**src/rtl/muldiv_pkg.sv**
```systemverilog
// Shared definitions for the HI/LO multiply/divide unit, the ALU and the decoder:
// R-type funct codes and the sequencer state encoding.
package muldiv_pkg;

  localparam logic [5:0] F_MFHI  = 6'b010000;
  localparam logic [5:0] F_MTHI  = 6'b010001;
  localparam logic [5:0] F_MFLO  = 6'b010010;
  localparam logic [5:0] F_MTLO  = 6'b010011;
  localparam logic [5:0] F_MULT  = 6'b011000;
  localparam logic [5:0] F_MULTU = 6'b011001;
  localparam logic [5:0] F_DIV   = 6'b011010;
  localparam logic [5:0] F_DIVU  = 6'b011011;

  typedef enum logic [1:0] {
    MD_IDLE  = 2'd0,
    MD_MUL   = 2'd1,
    MD_DIV   = 2'd2,
    MD_FIXUP = 2'd3
  } md_state_t;

  function automatic logic is_mul_op(input logic [5:0] f);
    return (f == F_MULT) || (f == F_MULTU);
  endfunction

  function automatic logic is_div_op(input logic [5:0] f);
    return (f == F_DIV) || (f == F_DIVU);
  endfunction

  function automatic logic is_signed_op(input logic [5:0] f);
    return (f == F_MULT) || (f == F_DIV);
  endfunction

endpackage

```
**src/rtl/muldiv_hilo_unit.sv**
```systemverilog
// Multi-cycle HI/LO sequencer: WIDTH-step shift-add multiply and restoring divide
// on unsigned magnitudes, with sign fixup applied in a final cycle.
module muldiv_hilo_unit
  import muldiv_pkg::*;
#(
  parameter int WIDTH = 32
) (
  input  logic             clk,
  input  logic             reset,
  input  logic             start,
  input  logic [5:0]       funct,
  input  logic [WIDTH-1:0] rs_data,
  input  logic [WIDTH-1:0] rt_data,
  output logic             busy,
  output logic             stall,
  output logic             done,
  output logic [WIDTH-1:0] hi,
  output logic [WIDTH-1:0] lo
);

  localparam int CW = $clog2(WIDTH);
  localparam logic [CW-1:0] LAST_STEP = CW'(WIDTH - 1);

  md_state_t          r_state;
  md_state_t          w_next_state;
  logic [CW-1:0]      r_cnt;
  logic [2*WIDTH-1:0] r_acc;      // mul: {partial, multiplier}; div: {remainder, dividend/quotient}
  logic [WIDTH-1:0]   r_opnd;     // multiplicand or divisor magnitude
  logic               r_is_mul;
  logic               r_neg_lo;   // product sign, or quotient sign
  logic               r_neg_hi;   // remainder sign (dividend sign)
  logic               r_wr_en;    // cleared on divide-by-zero
  logic               r_busy;
  logic               r_done;
  logic [WIDTH-1:0]   r_hi;
  logic [WIDTH-1:0]   r_lo;

  logic               w_accept;
  logic               w_last;
  logic               w_rs_neg;
  logic               w_rt_neg;
  logic [WIDTH-1:0]   w_rs_mag;
  logic [WIDTH-1:0]   w_rt_mag;
  logic [WIDTH:0]     w_mul_sum;
  logic [2*WIDTH-1:0] w_mul_step;
  logic [WIDTH:0]     w_div_trial;
  logic [2*WIDTH-1:0] w_div_step;
  logic [2*WIDTH-1:0] w_prod_fix;
  logic [WIDTH-1:0]   w_quo_fix;
  logic [WIDTH-1:0]   w_rem_fix;

  assign w_accept = (r_state == MD_IDLE) && start;
  assign w_last   = (r_cnt == LAST_STEP);

  assign w_rs_neg = is_signed_op(funct) && rs_data[WIDTH-1];
  assign w_rt_neg = is_signed_op(funct) && rt_data[WIDTH-1];
  assign w_rs_mag = w_rs_neg ? (~rs_data + 1'b1) : rs_data;
  assign w_rt_mag = w_rt_neg ? (~rt_data + 1'b1) : rt_data;

  // Shift-add: conditionally add the multiplicand into the upper half, then shift right.
  assign w_mul_sum  = {1'b0, r_acc[2*WIDTH-1:WIDTH]} + (r_acc[0] ? {1'b0, r_opnd} : '0);
  assign w_mul_step = {w_mul_sum, r_acc[WIDTH-1:1]};

  // Restoring step: the trial uses the remainder already shifted left by one bit.
  assign w_div_trial = r_acc[2*WIDTH-1:WIDTH-1] - {1'b0, r_opnd};
  assign w_div_step  = w_div_trial[WIDTH] ? {r_acc[2*WIDTH-2:0], 1'b0}
                                          : {w_div_trial[WIDTH-1:0], r_acc[WIDTH-2:0], 1'b1};

  assign w_prod_fix = r_neg_lo ? (~r_acc + 1'b1) : r_acc;
  assign w_quo_fix  = r_neg_lo ? (~r_acc[WIDTH-1:0] + 1'b1) : r_acc[WIDTH-1:0];
  assign w_rem_fix  = r_neg_hi ? (~r_acc[2*WIDTH-1:WIDTH] + 1'b1) : r_acc[2*WIDTH-1:WIDTH];

  always_ff @(posedge clk) begin
    if (reset) r_state <= MD_IDLE;
    else       r_state <= w_next_state;
  end

  always_comb begin
    // NOTE: default first so every path assigns the next state and no latch is inferred.
    w_next_state = r_state;
    case (r_state)
      MD_IDLE: begin
        if (start && is_mul_op(funct))      w_next_state = MD_MUL;
        else if (start && is_div_op(funct)) w_next_state = (rt_data == '0) ? MD_FIXUP : MD_DIV;
      end
      MD_MUL:   if (w_last) w_next_state = MD_FIXUP;
      MD_DIV:   if (w_last) w_next_state = MD_FIXUP;
      MD_FIXUP: w_next_state = MD_IDLE;
      default:  w_next_state = MD_IDLE;
    endcase
  end

  always_ff @(posedge clk) begin
    if (reset) begin
      r_cnt    <= '0;
      r_acc    <= '0;
      r_opnd   <= '0;
      r_is_mul <= 1'b0;
      r_neg_lo <= 1'b0;
      r_neg_hi <= 1'b0;
      r_wr_en  <= 1'b0;
      r_busy   <= 1'b0;
      r_done   <= 1'b0;
      r_hi     <= '0;
      r_lo     <= '0;
    end else begin
      // NOTE: non-blocking throughout so every register samples pre-edge values.
      r_done <= 1'b0;
      case (r_state)
        MD_IDLE: begin
          if (w_accept) begin
            if (funct == F_MTHI) r_hi <= rs_data;
            if (funct == F_MTLO) r_lo <= rs_data;
            if (is_mul_op(funct)) begin
              r_acc    <= {{WIDTH{1'b0}}, w_rt_mag};
              r_opnd   <= w_rs_mag;
              r_is_mul <= 1'b1;
              r_neg_lo <= w_rs_neg ^ w_rt_neg;
              r_neg_hi <= 1'b0;
              r_wr_en  <= 1'b1;
              r_cnt    <= '0;
              r_busy   <= 1'b1;
            end else if (is_div_op(funct)) begin
              r_acc    <= {{WIDTH{1'b0}}, w_rs_mag};
              r_opnd   <= w_rt_mag;
              r_is_mul <= 1'b0;
              r_neg_lo <= w_rs_neg ^ w_rt_neg;
              r_neg_hi <= w_rs_neg;
              r_wr_en  <= (rt_data != '0);
              r_cnt    <= '0;
              r_busy   <= 1'b1;
            end
          end
        end
        MD_MUL: begin
          r_acc <= w_mul_step;
          r_cnt <= r_cnt + 1'b1;
        end
        MD_DIV: begin
          r_acc <= w_div_step;
          r_cnt <= r_cnt + 1'b1;
        end
        MD_FIXUP: begin
          r_busy <= 1'b0;
          r_done <= 1'b1;
          if (r_wr_en) begin
            if (r_is_mul) begin
              r_hi <= w_prod_fix[2*WIDTH-1:WIDTH];
              r_lo <= w_prod_fix[WIDTH-1:0];
            end else begin
              r_hi <= w_rem_fix;
              r_lo <= w_quo_fix;
            end
          end
        end
        default: r_busy <= 1'b0;
      endcase
    end
  end

  assign busy  = r_busy;
  assign stall = r_busy;
  assign done  = r_done;
  assign hi    = r_hi;
  assign lo    = r_lo;

endmodule

```
**config.mk**
```make
export PLATFORM = ihp-sg13g2
export DESIGN_NAME = muldiv_hilo_unit
export DESIGN_NICKNAME = d
export VERILOG_FILES = /design/src/rtl/muldiv_pkg.sv /design/src/rtl/muldiv_hilo_unit.sv
export SDC_FILE = /design/constraint.sdc
export NUM_CORES = 1
export LEC_CHECK = 0
export BUFFER_PORTS_ARGS = -buffer_cell sg13g2_buf_2
export CORE_MARGIN = 20
export CORE_UTILIZATION = 30
export DETAILED_ROUTE_END_ITERATION = 7
export PLACE_DENSITY = 0.48
export SLEW_MARGIN = 20
export SYNTH_ARGS = -nofsm -noshare
export SYNTH_HDL_FRONTEND = slang
export SYNTH_SLANG_ARGS = --single-unit
```
**constraint.sdc**
```tcl
create_clock -name clk -period 3.2 [get_ports clk]
set_clock_uncertainty 0.15 [all_clocks]
set_input_delay 0.32 -clock clk [delete_from_list [all_inputs] [get_ports clk]]
set_output_delay 0.32 -clock clk [all_outputs]
set_load 0.01 [all_outputs]
```
; After elaboration in Yosys (flattened, before gate mapping)
; Cells that the tools add are included.
[op_classes]
multipliers = 0
div = 0
n_lt_le_gt_ge = 0
mux = 45
shifts = 0
n_eq_ne = 17
add_sub_neg = 8
n_bitwise = 6
reduce_logical = 23
[op_table]
columns = operator, count
row1 = 32-bit two-way mux, 15
row2 = 64-bit two-way mux, 5
row3 = 64-bit one-hot mux with 3 select lines, 1
row4 = "32-bit by 1-bit adder with 32-bit output, second input constant", 4
row5 = 32-bit NOT, 4
row6 = 32-bit one-hot mux with 2 select lines, 2
row7 = "64-bit by 1-bit adder with 64-bit output, second input constant", 1
row8 = 64-bit NOT, 1
row9 = "6-bit by 5-bit == test with 1-bit output, second input constant", 6
row10 = 32-bit by 32-bit adder with 33-bit output, 1
row11 = 33-bit by 32-bit subtractor with 33-bit output, 1
row12 = 32-bit logical NOT, 1
row13 = 32-bit nonzero test, 1
row14 = 5-bit two-way mux, 3
row15 = 1-bit two-way mux, 13
row16 = 3-bit AND reduction, 4
row17 = 5-bit one-hot mux with 2 select lines, 1
row18 = 4-bit AND reduction, 2
row19 = 2-bit two-way mux, 3
row20 = "2-bit by 1-bit inequality test with 1-bit output, second input constant", 3
row21 = "3-bit by 1-bit inequality test with 1-bit output, second input constant", 2
row22 = 2-bit one-hot mux with 3 select lines, 1
row23 = 2-bit nonzero test, 3
row24 = "5-bit by 1-bit adder with 5-bit output, second input constant", 1
row25 = other kinds (12), 20
[word_totals]
out_inout_bits = 67
rom_bits = 0
inputBits = 73
mem_count = 0
latchBits = 0
ramBits = 0
reg_bits = 173
elab_cells = 111

; Logic depth before layout (Yosys ltp)
[depth]
depth_word = 8
ltp_mapped = 21
depth_no_buf = 14

; Worst setup path after synthesis
; Ideal clock, no wire load.
[synth_timing]
path_type = input to register
startpoint = input port rt_data[0]
endpoint = register r_acc[31]
required_ns = 2.911
cell_stages = 18
path_slack_ns = 0.474
path_buffers = 4
setup_ns = 0.139
arrival_ns = 2.438
cell_sequence = buf_2 > or4_1 > buf_4 > nor4_2 > nand3b_1 > buf_2 > nor4_2 > nand4_1 > or3_1 > buf_1 > nor4_2 > nor2b_1 > nor2b_1 > nor2b_1 > o21ai_1 > mux2_1 > nand2b_1 > a221oi_1
[synth_via]
elab_chain_cells = 6
[synth_rtl]
columns = element, line_no
row1 = from (decl), muldiv_hilo_unit.sv:13  ; input logic [WIDTH-1:0] rt_data,
row2 = 32-bit NOT, muldiv_hilo_unit.sv:58  ; assign w_rt_mag = w_rt_neg ? (~rt_data + 1'b1) : rt_data;
row3 = 32-bit by 1-bit adder with 32-bit output, muldiv_hilo_unit.sv:58
row4 = 32-bit two-way mux, muldiv_hilo_unit.sv:58
row5 = 64-bit two-way mux, muldiv_hilo_unit.sv:114  ; if (is_mul_op(funct)) begin
row6 = 64-bit two-way mux, muldiv_hilo_unit.sv:111  ; if (w_accept) begin
row7 = 64-bit one-hot mux with 3 select lines, muldiv_hilo_unit.sv:109  ; case (r_state)
row8 = to (signal assigned), muldiv_hilo_unit.sv:115  ; r_acc <= {{WIDTH{1'b0}}, w_rt_mag};
row9 = to (signal assigned), muldiv_hilo_unit.sv:124  ; r_acc <= {{WIDTH{1'b0}}, w_rs_mag};
row10 = to (signal assigned), muldiv_hilo_unit.sv:136  ; r_acc <= w_mul_step;
row11 = to (decl), muldiv_hilo_unit.sv:27  ; logic [2*WIDTH-1:0] r_acc;
; No other way between the ends. The select of a mux whose other input is x is not followed.
; A chain may end at the register's enable or synchronous reset.

; Final worst setup path
[layout_timing]
startpoint = register r_acc[39]
endpoint = register r_acc[61]
[layout_via]
elab_chain_cells = 3
word_cells_on_any_way = 4
classes_between = add/sub: 2 / mux: 2
[layout_rtl]
columns = element, line_no
row1 = 33-bit by 32-bit subtractor with 33-bit output, muldiv_hilo_unit.sv:65  ; assign w_div_trial = r_acc[2*WIDTH-1:WIDTH-1] - {1'b0, r_opnd};
row2 = 64-bit two-way mux, muldiv_hilo_unit.sv:66  ; assign w_div_step = w_div_trial[WIDTH] ? {r_acc[2*WIDTH-2:0], 1'b0}
row3 = 64-bit one-hot mux with 3 select lines (*), muldiv_hilo_unit.sv:109
; Mark *: on every way between the ends. The rest lies on a longest branch, timed or not.

==> summary.md <==
| Metric | Value |
|---|---|
| Flip-flop and latch area | `0.00848 mm²` |
| Slew Limit Fails | `0` |
| Power density over the cells | `212 mW/mm²` |
| Initial antenna violation count | `0` |
| Levels on crit path | `16` |
| GPL Wtd Cong | `0.560` |
| CTS root buf | `buf_16` |
| Number of remaining DRC errors | `0` |
| Max stage delay on crit path | `310 ps` |
| Metal2 WL | `43900 µm` |
| Reg2reg path depth | `16` |
| Port-buffer cells | `139` |
| Post-Syn Area | `0.0300 mm²` |
| Worst EP arrival | `3090 ps` |
| Highest-delay cell along the critical path | `nor4_1` |
| Multi-input gate area | `0.0185 mm²` |
| Hold Crit Class | `register to register` |
| Max VDD drop | `8010 µV` |
| Crit path buffers/inverters | `2` |
| Starting Density | `30.6%` |
| DR iter-0 viols | `930` |
| Worst hold margin | `138 ps` |
| Die area | `0.127 mm²` |
| N_taps | `0` |
| CTS Buf Count | `49` |
| Die Ht | `356 µm` |
| Synth cell types | `36` |
| H-tree levels | `5` |
| Ratio of cells with drive above 1 in the final layout | `8.57%` |
| Post-synth top area share | `28.3%` |
| Hpwl dp | `77100 µm` |
| Vias in the first global route | `17600` |
| Worst skew pair latency | `320 ps` |
| Largest area contributor in the synthesized netlist | `dfrbpq_1` |
| Number of antenna diodes | `0` |
| Fin nets | `2851` |
| Leakage | `4070 nW` |
| Top FF cell, synth | `dfrbpq_1` |
| Crit-path leading delay family | `simple AND/OR/NAND/NOR gates` |
| TritonRoute pass-1 iters | `5` |
| GRT Total Usage | `9.34%` |
| Fin. Hold Viols | `0` |
| Synth cell count leaders | `313 x nor2_1, 251 x o21ai_1, 241 x buf_1` |
| P&R area growth vs syn | `15.6%` |
| Crit path launch type | `register` |
| Top post-synthesis cells by area | `dfrbpq_1 28%, xnor2_1 8.0%, o21ai_1 7.6%, nor2_1 7.6%, a21oi_1 7.1%` |
| Mean Syn Cell Area | `12.4 µm²` |
| Routed Antenna Nets | `0` |
| # fillers | `6597` |
| Worst slew pin tran | `561 ps` |
| Clock Sinks | `173` |
| Routed Wire Length | `92300 µm` |
| Cells on Worst Hold Path | `2` |
| Vias/cell | `6.27` |
| Run status | `finished with violations` |
| Core area | `0.0979 mm²` |
| Violated checks | `max-fanout violations` |
| Setup TNS | `0 ps` |
| First-pass GRT wire length | `134000 µm` |
| RSZ-0062 raised after global routing | `yes` |
| Most numerous cell on the critical path | `a21oi_1` |
| Most frequent cell after synthesis | `nor2_1` |
| Worst path cell trace | `buf_1 -> nor2_1 -> nor4_1 -> nand4_1 -> a21o_1 -> a21oi_1 -> buf_1 -> a21oi_1 -> nor3_1 -> a21o_1 -> a221oi_1 -> nor4_2 -> mux2_1 -> xnor2_1 -> a22oi_1 -> a21oi_1` |
| Routed wl Metal4 | `3530 µm` |
| Minimum clock period | `3040 ps` |
| Crit path max fanout | `6` |
| CP Capture Type | `register` |
| Part of the cycle the worst path needs | `95.1%` |
| Largest net degree at the start of global routing | `17` |
| Mapped Cells | `2417` |
| Total vias in the final route | `17500` |
| # IOs | `140` |
| WS Path Type | `register to register` |
| Setup WS post-layout | `157 ps` |
| Sequential cell area fraction in the yosys report | `28.3%` |
| Clock slew at reported path FFs | `30 ps` |
| GRT overflow | `0` |
| Cell count after placement | `2711` |
| Die Wd | `356 µm` |
| Finish-stage setup viols | `0` |
| DP Worst Slack | `97.4 ps` |
| # rows | `82` |
| Max Fclk | `329 MHz` |
| Clk buf depth | `3` |
| Required @ worst endpoint | `3240 ps` |
| Metal3 WL | `44800 µm` |
| Max-Cap Viols | `0` |
| Seq cells post-synth | `173` |
| YS warnings | `1` |
| CTS tree | `done` |
| Worst slew margin | `77.6%` |
| Final non-filler cell total | `2789` |
| Max-fanout violation count | `1` |
| DR WL/cell | `33.1 µm` |
-- layout by cell type (no fill, tap or decap), types with 65 or more instances in the layout --
master	n
nor2_1	310
nor3_1	71
nand2_1	239
inv_1	111
dfrbpq_1	169
tiehi	173
a21oi_1	236
o21ai_1	251
mux2_1	65
buf_1	274
xnor2_1	166
buf_2	155
-- tightest hold or removal path, cell delays in order, from the launching register on --
cell and delay [ps]:
dfrbpq_1 170, nand3_1 40, o21ai_1 40
-- per-stage QoR --
| stage | power (mW) | area, µm² | util (%) |
|---|---|---|---|
| after detailed placement | 4.14 | 32200 | 32.8 |
| after floorplan | 3.81 | 31200 | - |
| final | 7.35 | 34600 | 35.4 |
| after global placement | 4.14 | 32200 | 32.8 |
| after CTS | 7.31 | 34400 | 35.2 |
| after global routing | 7.58 | 34600 | 35.4 |
-- cell families after synthesis --
| logic type | synth area share (%) |
|---|---|
| flip-flops | 28.3 |
| multiplexers | 4.06 |
| AND/OR/NAND/NOR | 26.4 |
| buffers and inverters | 10.2 |
| AO/OA/AOI/OAI | 20.7 |
| other | 0.0242 |
| XOR/XNOR | 10.4 |
-- routing by layer --
| metal | vias to the layer above | track usage, % | share of wire (%) |
|---|---|---|---|
| Metal1 | 8784 | - | - |
| Metal2 | 8133 | 21.1 | 48 |
| Metal3 | 550 | 16.5 | 48 |
| Metal4 | 11 | 0.182 | 3.8 |
| Metal5 | - | 0 | 0.18 |
-- state kept, by name, indices dropped and copies added (netlist names) --
name and cells:
r_cnt 5, r_acc 64, r_state 2, r_opnd 32, r_neg_lo 1, busy 1
r_is_mul 1, r_wr_en 1, hi 32, lo 32, r_neg_hi 1, done 1
-- layout make-up --
class	instances	share of cell area [%]
flip-flops and latches	173	24.5
clock inverters	13	0.204
inverters	98	1.54
tie cells	173	3.62
multi-input cells	1844	53.3
clock buffers	49	6.41
repair buffers	439	10.4
-- where the power goes --
part	total (mW)	internal (mW)	switching, mW
sequential	3.07	3.01	0.0522
combinational	1.11	0.436	0.677
clock	3.17	2.23	0.938
total	7.35	5.68	1.67
-- what timing repair did --
action / 4_1_cts / 5_1_grt
hold buffers: 0 / 1
endpoints found under the setup margin: 0 / 26
setup buffers: 0 / 15
hold endpoints to repair: 0 / 1
resized for setup: 0 / 17
-- path summary, 6_finish.rpt --
check | start | endpoint | slack (ps)
setup / recovery | r_acc[39] | r_acc[61] | 160
setup reg to reg | r_acc[39] | r_acc[61] | 160
hold reg to reg | hi[27] | hi[27] | 140
hold / removal | hi[27] | hi[27] | 140
(Power assumes the default switching activity.)
